<file path="src/rtl/register_file_sb_pkg.sv">
// Shared types and defaults for the scoreboarded register file.
package regfile_pkg;

    localparam int unsigned XLEN_DEF = 32;
    localparam int unsigned NREG_DEF = 32;

    typedef enum logic {
        IDLE = 1'b0,
        WAIT = 1'b1
    } state_e;

    // Register 0 is hardwired to zero and never tracked as busy.
    function automatic logic is_zero_addr(input int unsigned addr);
        return addr == 0;
    endfunction

endpackage

</file>
<file path="src/rtl/register_file_sb_if.sv">
// Decode/writeback bus of the register file; the master side is decode plus ALU.
interface register_file_sb_if import regfile_pkg::*; #(
    parameter int unsigned XLEN = XLEN_DEF,
    parameter int unsigned NREG = NREG_DEF,
    parameter int unsigned AW   = $clog2(NREG)
);
    logic            read_en;
    logic [AW-1:0]   rs1;
    logic [AW-1:0]   rs2;
    logic [AW-1:0]   rd;
    logic            rd_we;
    logic [XLEN-1:0] r1;
    logic [XLEN-1:0] r2;
    logic            operand_ready;
    logic            stall;
    logic            req_drop;
    logic            wb_valid;
    logic [AW-1:0]   wb_addr;
    logic [XLEN-1:0] wb_data;
    logic [NREG-1:0] busy_vec;
    logic [XLEN-1:0] dbg_data;

    modport master (
        output read_en, rs1, rs2, rd, rd_we, wb_valid, wb_addr, wb_data,
        input  r1, r2, operand_ready, stall, req_drop, busy_vec, dbg_data
    );

    modport slave (
        input  read_en, rs1, rs2, rd, rd_we, wb_valid, wb_addr, wb_data,
        output r1, r2, operand_ready, stall, req_drop, busy_vec, dbg_data
    );
endinterface

</file>
<file path="src/rtl/register_file_sb_scoreboard.sv">
// Per-register busy bits with set-wins update and a combinational hazard query.
module reg_scoreboard import regfile_pkg::*; #(
    parameter int unsigned NREG = NREG_DEF,
    parameter int unsigned AW   = $clog2(NREG)
) (
    input  logic            clk,
    input  logic            rst,
    input  logic            set_en_i,
    input  logic [AW-1:0]   set_addr_i,
    input  logic            clr_en_i,
    input  logic [AW-1:0]   clr_addr_i,
    input  logic [AW-1:0]   q_rs1_i,
    input  logic [AW-1:0]   q_rs2_i,
    input  logic [AW-1:0]   q_rd_i,
    input  logic            q_rd_en_i,
    input  logic            byp_en_i,
    input  logic [AW-1:0]   byp_addr_i,
    output logic            hazard_c_o,
    output logic [NREG-1:0] busy_o
);
    logic [NREG-1:0] busy_q;
    logic [NREG-1:0] busy_d;

    // A busy bit blocks unless it is register 0 or is being cleared by a bypassed writeback.
    function automatic logic blocked(input logic [NREG-1:0] busy, input logic [AW-1:0] a,
                                     input logic byp_en, input logic [AW-1:0] byp_addr);
        return busy[a] && !is_zero_addr(32'(a)) && !(byp_en && (a == byp_addr));
    endfunction

    // Clear first, then set, so a same-edge issue keeps the new write outstanding.
    always_comb begin
        busy_d = busy_q;
        if (clr_en_i) busy_d[clr_addr_i] = 1'b0;
        if (set_en_i) busy_d[set_addr_i] = 1'b1;
        busy_d[0] = 1'b0;
    end

    // Hazard on either source, or on the destination when it will be written.
    always_comb begin
        hazard_c_o = blocked(busy_q, q_rs1_i, byp_en_i, byp_addr_i)
                   | blocked(busy_q, q_rs2_i, byp_en_i, byp_addr_i)
                   | (q_rd_en_i & blocked(busy_q, q_rd_i, byp_en_i, byp_addr_i));
    end

    // Busy vector register.
    always_ff @(posedge clk or posedge rst) begin
        if (rst) busy_q <= '0;
        else     busy_q <= busy_d;
    end

    assign busy_o = busy_q;

endmodule

</file>
<file path="src/rtl/register_file_sb.sv">
// Register file with busy scoreboard, optional writeback bypass and a debug tap.
module register_file_sb import regfile_pkg::*; #(
    parameter int unsigned XLEN    = XLEN_DEF,
    parameter int unsigned NREG    = NREG_DEF,
    parameter int unsigned AW      = $clog2(NREG),
    parameter int unsigned DBG_REG = 31,
    parameter bit          BYPASS  = 1'b1
) (
    input  logic              clk,
    input  logic              rst,
    register_file_sb_if.slave bus
);
    logic [XLEN-1:0] regs_q [NREG];
    logic [XLEN-1:0] dbg_q;

    state_e          state_q;
    logic [AW-1:0]   cap_rs1_q;
    logic [AW-1:0]   cap_rs2_q;
    logic [AW-1:0]   cap_rd_q;
    logic            cap_we_q;
    logic [XLEN-1:0] r1_q;
    logic [XLEN-1:0] r2_q;
    logic            ready_q;
    logic            stall_q;
    logic            drop_q;

    logic [AW-1:0]   sel_rs1;
    logic [AW-1:0]   sel_rs2;
    logic [AW-1:0]   sel_rd;
    logic            sel_we;
    logic            req_live;
    logic            wb_hit;
    logic            byp_en;
    logic            hazard;
    logic            issue;
    logic            set_en;
    logic [XLEN-1:0] opnd1_d;
    logic [XLEN-1:0] opnd2_d;
    logic [NREG-1:0] busy;

    // In IDLE the live request is evaluated; in WAIT the captured one.
    always_comb begin
        sel_rs1  = bus.rs1;
        sel_rs2  = bus.rs2;
        sel_rd   = bus.rd;
        sel_we   = bus.rd_we;
        req_live = bus.read_en;
        if (state_q == WAIT) begin
            sel_rs1  = cap_rs1_q;
            sel_rs2  = cap_rs2_q;
            sel_rd   = cap_rd_q;
            sel_we   = cap_we_q;
            req_live = 1'b1;
        end
    end

    assign wb_hit = bus.wb_valid && !is_zero_addr(32'(bus.wb_addr));
    assign byp_en = BYPASS && wb_hit;
    assign issue  = req_live && !hazard;
    assign set_en = issue && sel_we && !is_zero_addr(32'(sel_rd));

    // Operand read; register 0 is never written so it always reads zero.
    always_comb begin
        opnd1_d = regs_q[sel_rs1];
        opnd2_d = regs_q[sel_rs2];
        if (byp_en && (bus.wb_addr == sel_rs1)) opnd1_d = bus.wb_data;
        if (byp_en && (bus.wb_addr == sel_rs2)) opnd2_d = bus.wb_data;
    end

    reg_scoreboard #(
        .NREG (NREG),
        .AW   (AW)
    ) u_sb (
        .clk        (clk),
        .rst        (rst),
        .set_en_i   (set_en),
        .set_addr_i (sel_rd),
        .clr_en_i   (wb_hit),
        .clr_addr_i (bus.wb_addr),
        .q_rs1_i    (sel_rs1),
        .q_rs2_i    (sel_rs2),
        .q_rd_i     (sel_rd),
        .q_rd_en_i  (sel_we),
        .byp_en_i   (byp_en),
        .byp_addr_i (bus.wb_addr),
        .hazard_c_o (hazard),
        .busy_o     (busy)
    );

    // Writeback into the array and the debug tap on the same edge.
    always_ff @(posedge clk or posedge rst) begin
        if (rst) begin
            regs_q <= '{default: '0};
            dbg_q  <= '0;
        end else if (wb_hit) begin
            regs_q[bus.wb_addr] <= bus.wb_data;
            if (bus.wb_addr == AW'(DBG_REG)) dbg_q <= bus.wb_data;
        end
    end

    // Request FSM: capture, stall on hazard, deliver operands with a one-cycle pulse.
    always_ff @(posedge clk or posedge rst) begin
        if (rst) begin
            state_q   <= IDLE;
            cap_rs1_q <= '0;
            cap_rs2_q <= '0;
            cap_rd_q  <= '0;
            cap_we_q  <= 1'b0;
            r1_q      <= '0;
            r2_q      <= '0;
            ready_q   <= 1'b0;
            stall_q   <= 1'b0;
            drop_q    <= 1'b0;
        end else begin
            ready_q <= 1'b0;
            drop_q  <= (state_q == WAIT) && bus.read_en;
            if ((state_q == IDLE) && bus.read_en) begin
                cap_rs1_q <= bus.rs1;
                cap_rs2_q <= bus.rs2;
                cap_rd_q  <= bus.rd;
                cap_we_q  <= bus.rd_we;
            end
            if (issue) begin
                r1_q    <= opnd1_d;
                r2_q    <= opnd2_d;
                ready_q <= 1'b1;
                stall_q <= 1'b0;
                state_q <= IDLE;
            end else if (req_live) begin
                stall_q <= 1'b1;
                state_q <= WAIT;
            end
        end
    end

    assign bus.r1            = r1_q;
    assign bus.r2            = r2_q;
    assign bus.operand_ready = ready_q;
    assign bus.stall         = stall_q;
    assign bus.req_drop      = drop_q;
    assign bus.busy_vec      = busy;
    assign bus.dbg_data      = dbg_q;

endmodule

</file>
<file path="src/flat_wrapper.sv">
// flat-port wrapper written by rule: the top's interface ports become plain ports
module register_file_sb_flat import regfile_pkg::*;
#(
    parameter int unsigned XLEN    = XLEN_DEF,
    parameter int unsigned NREG    = NREG_DEF,
    parameter int unsigned AW      = $clog2(NREG),
    parameter int unsigned DBG_REG = 31,
    parameter bit          BYPASS  = 1'b1
)
  (clk, rst, bus_read_en, bus_rs1, bus_rs2, bus_rd, bus_rd_we, bus_wb_valid, bus_wb_addr, bus_wb_data, bus_r1, bus_r2, bus_operand_ready, bus_stall, bus_req_drop, bus_busy_vec, bus_dbg_data);
  register_file_sb_if #(.XLEN(XLEN), .NREG(NREG), .AW(AW)) bus_i ();
  input  logic clk;
  input  logic rst;
  input wire logic [$bits(bus_i.read_en)-1:0] bus_read_en;
  input wire logic [$bits(bus_i.rs1)-1:0] bus_rs1;
  input wire logic [$bits(bus_i.rs2)-1:0] bus_rs2;
  input wire logic [$bits(bus_i.rd)-1:0] bus_rd;
  input wire logic [$bits(bus_i.rd_we)-1:0] bus_rd_we;
  input wire logic [$bits(bus_i.wb_valid)-1:0] bus_wb_valid;
  input wire logic [$bits(bus_i.wb_addr)-1:0] bus_wb_addr;
  input wire logic [$bits(bus_i.wb_data)-1:0] bus_wb_data;
  output wire logic [$bits(bus_i.r1)-1:0] bus_r1;
  output wire logic [$bits(bus_i.r2)-1:0] bus_r2;
  output wire logic [$bits(bus_i.operand_ready)-1:0] bus_operand_ready;
  output wire logic [$bits(bus_i.stall)-1:0] bus_stall;
  output wire logic [$bits(bus_i.req_drop)-1:0] bus_req_drop;
  output wire logic [$bits(bus_i.busy_vec)-1:0] bus_busy_vec;
  output wire logic [$bits(bus_i.dbg_data)-1:0] bus_dbg_data;
  assign bus_i.read_en = bus_read_en;
  assign bus_i.rs1 = bus_rs1;
  assign bus_i.rs2 = bus_rs2;
  assign bus_i.rd = bus_rd;
  assign bus_i.rd_we = bus_rd_we;
  assign bus_i.wb_valid = bus_wb_valid;
  assign bus_i.wb_addr = bus_wb_addr;
  assign bus_i.wb_data = bus_wb_data;
  assign bus_r1 = bus_i.r1;
  assign bus_r2 = bus_i.r2;
  assign bus_operand_ready = bus_i.operand_ready;
  assign bus_stall = bus_i.stall;
  assign bus_req_drop = bus_i.req_drop;
  assign bus_busy_vec = bus_i.busy_vec;
  assign bus_dbg_data = bus_i.dbg_data;
  register_file_sb #(.XLEN(XLEN), .NREG(NREG), .AW(AW), .DBG_REG(DBG_REG), .BYPASS(BYPASS)) u_core (.clk(clk), .rst(rst), .bus(bus_i));
endmodule
</file>
<file path="config.mk">
export PLATFORM = asap7
export DESIGN_NAME = register_file_sb_flat
export DESIGN_NICKNAME = d
export VERILOG_FILES = /design/src/rtl/register_file_sb_pkg.sv /design/src/rtl/register_file_sb_if.sv /design/src/rtl/register_file_sb_scoreboard.sv /design/src/rtl/register_file_sb.sv /design/src/flat_wrapper.sv
export SDC_FILE = /design/constraint.sdc
export NUM_CORES = 2
export LEC_CHECK = 0
export BUFFER_PORTS_ARGS = -buffer_cell BUFx2_ASAP7_75t_R
export CORE_MARGIN = 2
export CORE_UTILIZATION = 53
export CORNER = BC
export CTS_BUF_LIST = BUFx4_ASAP7_75t_R BUFx8_ASAP7_75t_R BUFx16f_ASAP7_75t_R
export CTS_CLUSTER_DIAMETER = 20
export CTS_CLUSTER_SIZE = 25
export DETAILED_ROUTE_END_ITERATION = 12
export PLACE_DENSITY = 0.75
export SETUP_SLACK_MARGIN = 2.0
export SYNTH_ARGS = -nofsm -noshare
export SYNTH_HDL_FRONTEND = slang
export SYNTH_HIERARCHICAL = 1
export SYNTH_MINIMUM_KEEP_SIZE = 0
export SYNTH_SLANG_ARGS = --single-unit
</file>
<file path="constraint.sdc">
# times in ps, capacitances in fF
create_clock -name clk -period 6770 [get_ports clk]
set_input_delay 1354 -clock clk [delete_from_list [all_inputs] [get_ports clk]]
set_output_delay 1354 -clock clk [all_outputs]
set_load 2 [all_outputs]
</file>
<file path="asap7_excerpts/config.mk">
# Excerpt of asap7/config.mk
# A value set with ?= is a default, which the design's own settings replace.
export DONT_USE_CELLS          = *x1p*_ASAP7* *xp*_ASAP7*
export DONT_USE_CELLS          += SDF* ICG*
export IO_PLACER_H             ?= M4
export IO_PLACER_V             ?= M5
export MIN_ROUTING_LAYER       ?= M2
export MIN_CLK_ROUTING_LAYER   ?= M4
export MAX_ROUTING_LAYER       ?= M7
</file>
<file path="asap7_excerpts/tech.lef">
# Excerpt of asap7/lef/asap7_tech_1x_201209.lef
LAYER M2
  TYPE ROUTING ;
  DIRECTION HORIZONTAL ;
  WIDTH 0.018 ;
  PITCH 0.045 0.036 ;
END M2
LAYER M3
  TYPE ROUTING ;
  DIRECTION VERTICAL ;
  PITCH 0.036 ;
  WIDTH 0.018 ;
END M3
LAYER M4
  TYPE ROUTING ;
  DIRECTION HORIZONTAL ;
  PITCH 0.048 ;
  WIDTH 0.024 ;
END M4
LAYER M5
  TYPE ROUTING ;
  DIRECTION VERTICAL ;
  PITCH 0.048 ;
  WIDTH 0.024 ;
END M5
LAYER M6
  TYPE ROUTING ;
  DIRECTION HORIZONTAL ;
  PITCH 0.064 ;
  WIDTH 0.032 ;
END M6
LAYER M7
  TYPE ROUTING ;
  DIRECTION VERTICAL ;
  PITCH 0.064 ;
  WIDTH 0.032 ;
  TYPE ROUTING ;
  DIRECTION VERTICAL ;
END M7
# Excerpt of asap7/lef/asap7sc7p5t_28_R_1x_220121a.lef
SITE asap7sc7p5t
  CLASS CORE ;
  SIZE 0.054 BY 0.270 ;
END asap7sc7p5t
</file>
<file path="asap7_excerpts/setRC.tcl">
# Excerpt of asap7/setRC.tcl
# Resistance in kohm and capacitance in fF, per um of wire. Final timing uses extracted values instead.
set_layer_rc -layer M2 -resistance 4.62311E-02 -capacitance 1.84542E-01
set_layer_rc -layer M3 -resistance 3.63251E-02 -capacitance 1.53955E-01
set_layer_rc -layer M4 -resistance 2.03083E-02 -capacitance 1.89434E-01
set_layer_rc -layer M5 -resistance 1.93005E-02 -capacitance 1.71593E-01
set_layer_rc -layer M6 -resistance 1.18619E-02 -capacitance 1.76146E-01
set_layer_rc -layer M7 -resistance 1.25311E-02 -capacitance 1.47030E-01
set_wire_rc -signal -resistance 3.23151E-02 -capacitance 1.73323E-01
set_wire_rc -clock -resistance 5.13971E-02 -capacitance 1.44549E-01
</file>
<file path="asap7_excerpts/cells.lib">
/* Excerpt of the cell library that the flow read, with its values unchanged. Cells: for some kinds
   of gate, the type with the most instances after synthesis. It also covers part of the worst setup
   path after synthesis. Some of that path's arcs have their delay table, with only the index points
   near the path's slews and loads. Units and nominal conditions, the same in each file, are given
   once. Everything else is left out. */
/* asap7/lib/NLDM/asap7sc7p5t_AO_RVT_FF_nldm_211120.lib.gz */
library (asap7sc7p5t_AO_RVT_FF_nldm_211120) {
  delay_model : table_lookup;
  capacitive_load_unit (1,ff);
  leakage_power_unit : "1pW";
  time_unit : "1ps";
  voltage_unit : "1V";
  nom_temperature : 0;
  nom_voltage : 0.77;
  operating_conditions (PVT_0P77V_0C) {
    process : 1;
    temperature : 0;
    voltage : 0.77;
  }
  lu_table_template (delay_template_7x7_x1) {
    variable_1 : input_net_transition;
    variable_2 : total_output_net_capacitance;
  }
  cell (AO21x1_ASAP7_75t_R) {
    area : 0.08748;
    pin (Y) {
      direction : output;
      function : "(A1 * A2) + (B)";
      max_capacitance : 46.08;
      timing () {
        related_pin : "A2";
        timing_sense : positive_unate;
        timing_type : combinational;
        cell_rise (delay_template_7x7_x1) {
          index_1 ("10, 20, 40");
          index_2 ("0.72, 1.44");
          values ( \
            "13.773, 16.0403", \
            "15.9433, 18.2661", \
            "18.6427, 20.9522" \
          );
        }
      }
    }
    pin (A1) {
      direction : input;
      capacitance : 0.620008;
      rise_capacitance : 0.620008;
      fall_capacitance : 0.611597;
    }
    pin (A2) {
      direction : input;
      capacitance : 0.634173;
      rise_capacitance : 0.634173;
      fall_capacitance : 0.634001;
    }
    pin (B) {
      direction : input;
      capacitance : 0.634463;
      rise_capacitance : 0.626818;
      fall_capacitance : 0.634463;
    }
  }
}
/* asap7/lib/NLDM/asap7sc7p5t_INVBUF_RVT_FF_nldm_220122.lib.gz */
library (asap7sc7p5t_INVBUF_RVT_FF_nldm_211120) {
  lu_table_template (delay_template_7x7_x1) {
    variable_1 : input_net_transition;
    variable_2 : total_output_net_capacitance;
  }
  cell (BUFx12f_ASAP7_75t_R) {
    area : 0.26244;
    pin (Y) {
      direction : output;
      function : "A";
      max_capacitance : 368.64;
      timing () {
        related_pin : "A";
        timing_sense : positive_unate;
        timing_type : combinational;
        cell_rise (delay_template_7x7_x1) {
          index_1 ("10, 20, 40, 80");
          index_2 ("5.76, 11.52, 23.04");
          values ( \
            "13.2901, 15.1454, 18.3575", \
            "15.7783, 17.655, 20.8807", \
            "19.1883, 21.0962, 24.3763", \
            "23.5832, 25.5927, 28.9187" \
          );
        }
      }
    }
    pin (A) {
      direction : input;
      capacitance : 2.60175;
      rise_capacitance : 2.60175;
      fall_capacitance : 2.59691;
    }
  }
  cell (BUFx2_ASAP7_75t_R) {
    area : 0.0729;
    leakage_power () {
      value : 86.9786;
    }
    pin (Y) {
      direction : output;
      function : "A";
      max_capacitance : 92.16;
    }
    pin (A) {
      direction : input;
      capacitance : 0.577042;
      rise_capacitance : 0.577042;
      fall_capacitance : 0.576706;
    }
  }
  cell (INVx2_ASAP7_75t_R) {
    area : 0.05832;
    pin (Y) {
      direction : output;
      function : "!A";
      max_capacitance : 92.16;
      timing () {
        related_pin : "A";
        timing_sense : negative_unate;
        timing_type : combinational;
        cell_rise (delay_template_7x7_x1) {
          index_1 ("10, 20");
          index_2 ("1.44, 2.88, 5.76");
          values ( \
            "6.27745, 8.52927, 12.3304", \
            "8.25895, 11.2629, 15.8389" \
          );
        }
      }
    }
    pin (A) {
      direction : input;
      capacitance : 1.32045;
      rise_capacitance : 1.31949;
      fall_capacitance : 1.32045;
    }
  }
}
/* asap7/lib/NLDM/asap7sc7p5t_OA_RVT_FF_nldm_211120.lib.gz */
library (asap7sc7p5t_OA_RVT_FF_nldm_211120) {
  cell (OA21x2_ASAP7_75t_R) {
    area : 0.10206;
    leakage_power () {
      value : 118.393;
    }
    pin (Y) {
      direction : output;
      function : "(A1 * B) + (A2 * B)";
      max_capacitance : 92.16;
    }
    pin (A1) {
      direction : input;
      capacitance : 0.618357;
      rise_capacitance : 0.61012;
      fall_capacitance : 0.618357;
    }
    pin (A2) {
      direction : input;
      capacitance : 0.64849;
      rise_capacitance : 0.64849;
      fall_capacitance : 0.648421;
    }
    pin (B) {
      direction : input;
      capacitance : 0.636321;
      rise_capacitance : 0.636321;
      fall_capacitance : 0.629252;
    }
  }
}
/* asap7/lib/NLDM/asap7sc7p5t_SIMPLE_RVT_FF_nldm_211120.lib.gz */
library (asap7sc7p5t_SIMPLE_RVT_FF_nldm_250407) {
  lu_table_template (delay_template_7x7) {
    variable_1 : input_net_transition;
    variable_2 : total_output_net_capacitance;
  }
  cell (AND3x1_ASAP7_75t_R) {
    area : 0.08748;
    pin (Y) {
      direction : output;
      function : "(A * B * C)";
      max_capacitance : 46.08;
      timing () {
        related_pin : "A";
        timing_sense : positive_unate;
        timing_type : combinational;
        cell_rise (delay_template_7x7) {
          index_1 ("20, 40");
          index_2 ("1.44, 2.88");
          values ( \
            "22.4517, 26.9087", \
            "25.891, 30.4629" \
          );
        }
      }
    }
    pin (A) {
      direction : input;
      capacitance : 0.653322;
      rise_capacitance : 0.652422;
      fall_capacitance : 0.653322;
    }
    pin (B) {
      direction : input;
      capacitance : 0.612447;
      rise_capacitance : 0.612447;
      fall_capacitance : 0.601276;
    }
    pin (C) {
      direction : input;
      capacitance : 0.645417;
      rise_capacitance : 0.645417;
      fall_capacitance : 0.633478;
    }
  }
  cell (NAND2x1_ASAP7_75t_R) {
    area : 0.08748;
    cell_leakage_power : 73.0228;
    leakage_power () {
      value : 73.0228;
    }
    pin (Y) {
      direction : output;
      function : "(!A) + (!B)";
      max_capacitance : 46.08;
    }
    pin (A) {
      direction : input;
      capacitance : 1.07898;
      rise_capacitance : 1.07898;
      fall_capacitance : 1.04531;
    }
    pin (B) {
      direction : input;
      capacitance : 1.08055;
      rise_capacitance : 1.07894;
      fall_capacitance : 1.08055;
    }
  }
  cell (OR3x2_ASAP7_75t_R) {
    area : 0.10206;
    pin (Y) {
      direction : output;
      function : "(A) + (B) + (C)";
      max_capacitance : 92.16;
      timing () {
        related_pin : "A";
        timing_sense : positive_unate;
        timing_type : combinational;
        cell_fall (delay_template_7x7) {
          index_1 ("5, 10");
          index_2 ("1.44, 2.88, 5.76");
          values ( \
            "22.7368, 25.6574, 30.3851", \
            "23.9562, 26.8677, 31.597" \
          );
        }
      }
    }
    pin (A) {
      direction : input;
      capacitance : 0.654571;
      rise_capacitance : 0.654571;
      fall_capacitance : 0.653536;
    }
    pin (B) {
      direction : input;
      capacitance : 0.613134;
      rise_capacitance : 0.601292;
      fall_capacitance : 0.613134;
    }
    pin (C) {
      direction : input;
      capacitance : 0.643408;
      rise_capacitance : 0.630368;
      fall_capacitance : 0.643408;
    }
  }
}
/* asap7/lib/NLDM/asap7sc7p5t_SEQ_RVT_FF_nldm_220123.lib */
library (asap7sc7p5t_SEQ_RVT_FF_nldm_220123) {
  cell (DFFASRHQNx1_ASAP7_75t_R) {
    area : 0.37908;
    leakage_power () {
      value : 190.671;
    }
    pin (QN) {
      direction : output;
      function : "IQN";
      max_capacitance : 46.08;
    }
    pin (CLK) {
      direction : input;
      capacitance : 0.503152;
      rise_capacitance : 0.503152;
      fall_capacitance : 0.502958;
    }
    pin (D) {
      direction : input;
      capacitance : 0.623429;
      rise_capacitance : 0.623429;
      fall_capacitance : 0.620511;
    }
    pin (RESETN) {
      direction : input;
      capacitance : 0.802909;
      rise_capacitance : 0.802909;
      fall_capacitance : 0.800303;
    }
    pin (SETN) {
      direction : input;
      capacitance : 1.16446;
      rise_capacitance : 1.16211;
      fall_capacitance : 1.16446;
    }
    ff (IQN,IQNN) {
      clear : "!SETN";
      clocked_on : "CLK";
      next_state : "!D";
      preset : "!RESETN";
    }
  }
}
</file>
# --- Use of the excerpt's cells after synthesis ---
synth_cell_usage:
  columns: ["cell_type", "count", "total_area_um2"]
  rows:
  - ["OA21x2", 1189, 121.349]
  - ["DFFASRHQNx1", 1106, 419.262]
  - ["NAND2x1", 1091, 95.441]
  - ["BUFx2", 894, 65.173]
  - ["AO21x1", 260, 22.745]
  - ["AND3x1", 99, 8.661]
  - ["BUFx12f", 4, 1.050]
  - ["INVx2", 4, 0.233]
  - ["OR3x2", 2, 0.204]
  - ["other types (41)", 2883, 339.962]
  - ["total", 7532, 1074.079]

# --- Worst setup path after synthesis, arc by arc ---
# No wires, ideal clock.
synth_launch:
  path_kind: "input-to-reg"
  input_arrival_ps: 1354.0
synth_path_arcs:
  columns: ["cell_type", "arc", "edges", "input_slew_ps", "load_cap_fF", "arc_delay_ps", "out_arrival_ps"]
  rows:
  - ["BUFx6f", "A to Y", "rise to rise", 0.0, 8.20, 12.6, 1366.6]
  - ["NAND2x2", "B to Y", "rise to fall", 11.5, 4.83, 10.6, 1377.2]
  - ["AND2x4", "B to Y", "fall to fall", 14.9, 6.06, 19.0, 1396.2]
  - ["INVx2", "A to Y", "fall to rise", 11.1, 3.09, 9.1, 1405.3]
  - ["BUFx3", "A to Y", "rise to rise", 11.7, 5.77, 18.1, 1423.5]
  - ["BUFx2", "A to Y", "rise to rise", 14.7, 5.88, 22.2, 1445.7]
  - ["BUFx2", "A to Y", "rise to rise", 20.4, 8.45, 27.2, 1472.9]
  - ["BUFx12f", "A to Y", "rise to rise", 28.0, 11.53, 19.0, 1491.9]
  - ["BUFx12f", "A to Y", "rise to rise", 10.9, 9.14, 14.6, 1506.5]
  - ["NAND2x2", "B to Y", "rise to fall", 9.0, 0.44, 4.9, 1511.4]
  - ["OA211x2", "C to Y", "fall to fall", 8.2, 0.62, 26.5, 1537.9]
  - ["OA21x2", "A1 to Y", "fall to fall", 9.2, 0.62, 16.5, 1554.3]
  - ["(+2 left out)", null, null, null, null, null, null]
  - ["OA211x2", "C to Y", "fall to fall", 7.1, 0.65, 26.2, 1615.3]
  - ["OR3x2", "A to Y", "fall to fall", 9.3, 1.26, 23.4, 1638.8]
  - ["AO21x1", "B to Y", "fall to fall", 9.7, 0.58, 15.6, 1654.4]
  - ["BUFx2", "A to Y", "fall to fall", 6.7, 6.83, 21.2, 1675.6]
  - ["INVx1", "A to Y", "fall to rise", 19.8, 7.55, 28.3, 1703.9]
  - ["BUFx2", "A to Y", "rise to rise", 47.3, 6.01, 28.5, 1732.4]
  - ["AND3x1", "A to Y", "rise to rise", 21.5, 2.64, 26.4, 1758.9]
  - ["INVx1", "A to Y", "rise to fall", 20.2, 2.61, 13.6, 1772.5]
  - ["OR3x1", "A to Y", "fall to fall", 17.1, 0.58, 20.7, 1793.2]
  - ["BUFx2", "A to Y", "fall to fall", 8.0, 6.66, 21.5, 1814.7]
  - ["INVx1", "A to Y", "fall to rise", 19.4, 1.27, 10.7, 1825.4]
  - ["AO21x1", "A2 to Y", "rise to rise", 12.9, 0.62, 14.1, 1839.5]
synth_path_end:
  arrival_time_ps: 1839.5
  required_ps: 6755.3
  slack_ps: 4915.7

==> summary.txt <==
post-cts sizing count -> 0
Hold Crit Depth -> 1
maxcap violations -> 0
clock buffer depth -> 3
Final HPWL DP -> 21600 µm
Syn Inst Count -> 7532
maximum clock rate -> 0.499 GHz
number of antenna diodes -> 0
Core Region -> 2010 µm²
Inserted Clock Buffers -> 50
Bufs and invs on worst path -> 8
YS warnings -> 34
switching share of total power -> 43.1%
Reg power frac -> 26.6%
vias post-DR -> 92.7k
M4 WL post-DR -> 8670 µm
DR pass1 iterations -> 6
area growth from synthesis to layout -> 3.09%
internal power -> 797 µW
unique cell type count in the Yosys netlist -> 50
Slew Viols, Final -> 205
drt first-iter violations -> 3972
share of cells above drive strength 1 -> 38.6%
synth top area cells -> DFFASRHQNx1 (39%), OA21x2 (11%), OA211x2 (9.9%), NAND2x1 (8.9%), BUFx2 (6.1%)
#FFs+latches synth -> 1106
synthesized area -> 1070 µm²
Nets -> 8085
GRT Util Overall -> 18.4%
Filler cells -> 10.1k
final hold vios -> 0
root buf cell -> BUFx16f
final worst path period need -> 2004 ps
Post-Syn Area per Cell -> 0.143 µm²
Post-CTS Hold Fix Bufs -> 0
drt total wl -> 38700 µm
multi-input logic area -> 574 µm²
input/output buffers -> 186
GRT overflow -> 0
Top cell by count, worst path -> INVx1
Post-synth ARST share -> 100%
drt wl/cell -> 4.58 µm
setup TNS -> 0 ps
Slew headroom -> -51.6%
power per cell area -> 1260 nW/µm²
crit-path max FO -> 32
Worst IR Drop VDD -> 0.730 mV
Worst path top cell family by delay -> buffers and inverters
skew final -> 10.3 ps
failing checks -> max-slew violations
clock power share -> 11.1%
top layer in use -> M7
cell taking the most area after synthesis -> DFFASRHQNx1
Initial Util -> 53.3%
final instance area -> 1110 µm²
DRT M2 WL -> 9820 µm
CTS H-Tree Depth -> 2
Logic pwr share -> 62.2%
DRC viols -> 0
Placed Area -> 1090 µm²
critical path endpoint category -> flop
worst reg2reg path depth -> 19
Crit Path Class -> primary input to flop
sequential fraction of the synthesis area -> 39.0%
Die Span Y -> 49.0 µm
Clock transition at path regs -> 15 ps
CTS Sinks -> 1106
ys flop type -> DFFASRHQNx1
Reg area -> 419 µm²
Routability Congestion -> 0.639
leakage -> 0.587 µW
period utilization -> 29.6%
routed length on M3 -> 17600 µm
Crit-path slowest cell -> INVx1
largest net degree at the start of global routing -> 132
first-pass GRT wire length -> 52900 µm
setup bufs post-CTS -> 0
Crit path largest cell delay -> 88 ps
CTS tree -> built
Least-Margin Pin Slew -> 485 ps
Die Wd -> 49.0 µm
CP arrival -> 2062 ps
outcome -> finished, violations left
startpoint types -> primary input
data required time of the critical path -> 6828 ps
endpoints failing setup -> 0
standard-cell rows -> 166
synth cell count leaders -> OA21x2 (1189), DFFASRHQNx1 (1106), NAND2x1 (1091), OA211x2 (913), BUFx2 (894)
Yosys top cell area share -> 39.0%
Die ar. -> 2400 µm²
Routed Antenna Nets -> 0
vias in the first global route -> 76.8k
num ports -> 188
worst-path cell chain -> BUFx3, INVx1, NAND2x1, NAND2x2, INVx1, BUFx3, OA211x2, OR3x1, OA21x2, OR3x1, AND4x1, OR3x2, AO21x2, INVx1, BUFx3, AND3x1, INVx1, OR3x1, INVx1, AO21x1
top-count cell post-synth -> OA21x2
switching power -> 603 µW
Tightest Hold Check Type -> flop to flop
Via density -> 11.0
Skew-Pair Late Insertion Delay -> 78 ps
RSZ-0062 raised after global routing -> false
critical path depth -> 20
-- final timing paths --
kind | slack (ps) | startpoint | end
setup / recovery | 4766 | bus_rs1[1] | u_core/u_sb/busy_o[28]
hold / removal | 45 | u_core/regs_q[436] | u_core/regs_q[436]
setup reg to reg | 5876 | u_core/bus.stall | u_core/u_sb/busy_o[28]
hold reg to reg | 45 | u_core/regs_q[436] | u_core/regs_q[436]
max in group asynchronous | 5102 | rst | u_core/regs_q[750]
min in group asynchronous | 1306 | rst | u_core/regs_q[56]
-- area by class of cell --
type,count,share of cell area [%]
Tap cell,416,1.10
Clock buffer,51,1.48
Clock inverter,2,0.0500
Timing Repair Buffer,297,2.38
Multi-Input combinational cell,5243,51.8
Tie cell,1107,4.37
Sequential cell,1106,37.9
Inverter,223,0.927
-- sequential cells by signal, indices dropped and copies added, names as in the netlist --
| signal | count |
|---|---|
| u_core/cap_we_q | 1 |
| u_core/bus.r2 | 32 |
| u_core/cap_rd_q | 5 |
| u_core/cap_rs2_q | 5 |
| u_core/bus.stall | 1 |
| u_core/bus.req_drop | 1 |
| u_core/u_sb/busy_o | 31 |
| u_core/bus.r1 | 32 |
| u_core/bus.operand_ready | 1 |
| u_core/cap_rs1_q | 5 |
| u_core/regs_q | 992 |
-- stage by stage --
stage | utilization [%] | total power (µW) | cells | worst slack [ps] | hold slack [ps]
5_1_grt | 55.0 | 1410 | 8445 | 4780 | 46.3
3_3_place_gp | 54.1 | 1200 | 8389 | 4745 | 43.3
4_1_cts | 54.9 | 1360 | 8442 | 4820 | 44.2
2_1_floorplan | - | 1100 | 8636 | 3334 | 37.2
3_5_place_dp | 54.1 | 1210 | 8389 | 4739 | 44.2
6_report | 55.0 | 1400 | 8445 | 4766 | 45.0
-- power by group through the flow --
stage | sequential [µW] | clock, µW | combinational [µW]
floorplan | 395 | 0 | 705
global placement | 375 | 0 | 829
detailed placement | 376 | 0 | 834
CTS | 371 | 153 | 837
global route | 375 | 160 | 876
finish | 373 | 156 | 872
-- routing by layer --
layer	vias up	track usage (%)
M7	-	0.198
M6	25	0.533
M5	134	6.14
M4	1817	9.54
M3	12800	35.8
M2	49900	38.7
M1	28000	-
-- placed cells by master (no fill, tap or decap), types with 24 or more instances in the layout --
cell / instances
BUFx16f: 54
AND3x1: 99
OA21x2: 1189
AO22x1: 86
TIEHIx1: 1106
AOI22x1: 29
OR2x2: 24
AOI21x1: 38
OR3x1: 189
OAI22x1: 64
AND2x2: 77
AO21x1: 259
INVx1: 211
DFFASRHQNx1: 1106
OAI21x1: 32
OA22x2: 418
BUFx3: 70
OA33x2: 27
NOR2x1: 45
OR4x1: 50
OA211x2: 913
BUFx6f: 40
AO221x1: 318
AO32x1: 159
BUFx2: 184
NAND2x1: 1068
AND4x1: 24
NAND2x2: 35
-- cells by family after synthesis --
group                     after synthesis  share of synthesized area (%)
AOI/OAI and AO/OA                    3589                           39.4
xor gates and xnor gates               19                          0.284
buffers and inverters                1180                           7.66
DFF                                  1106                           39.0
other                                   3                         0.0122
and+or+nand+nor                      1635                           13.6
Power figures use the tool's default switching activity.
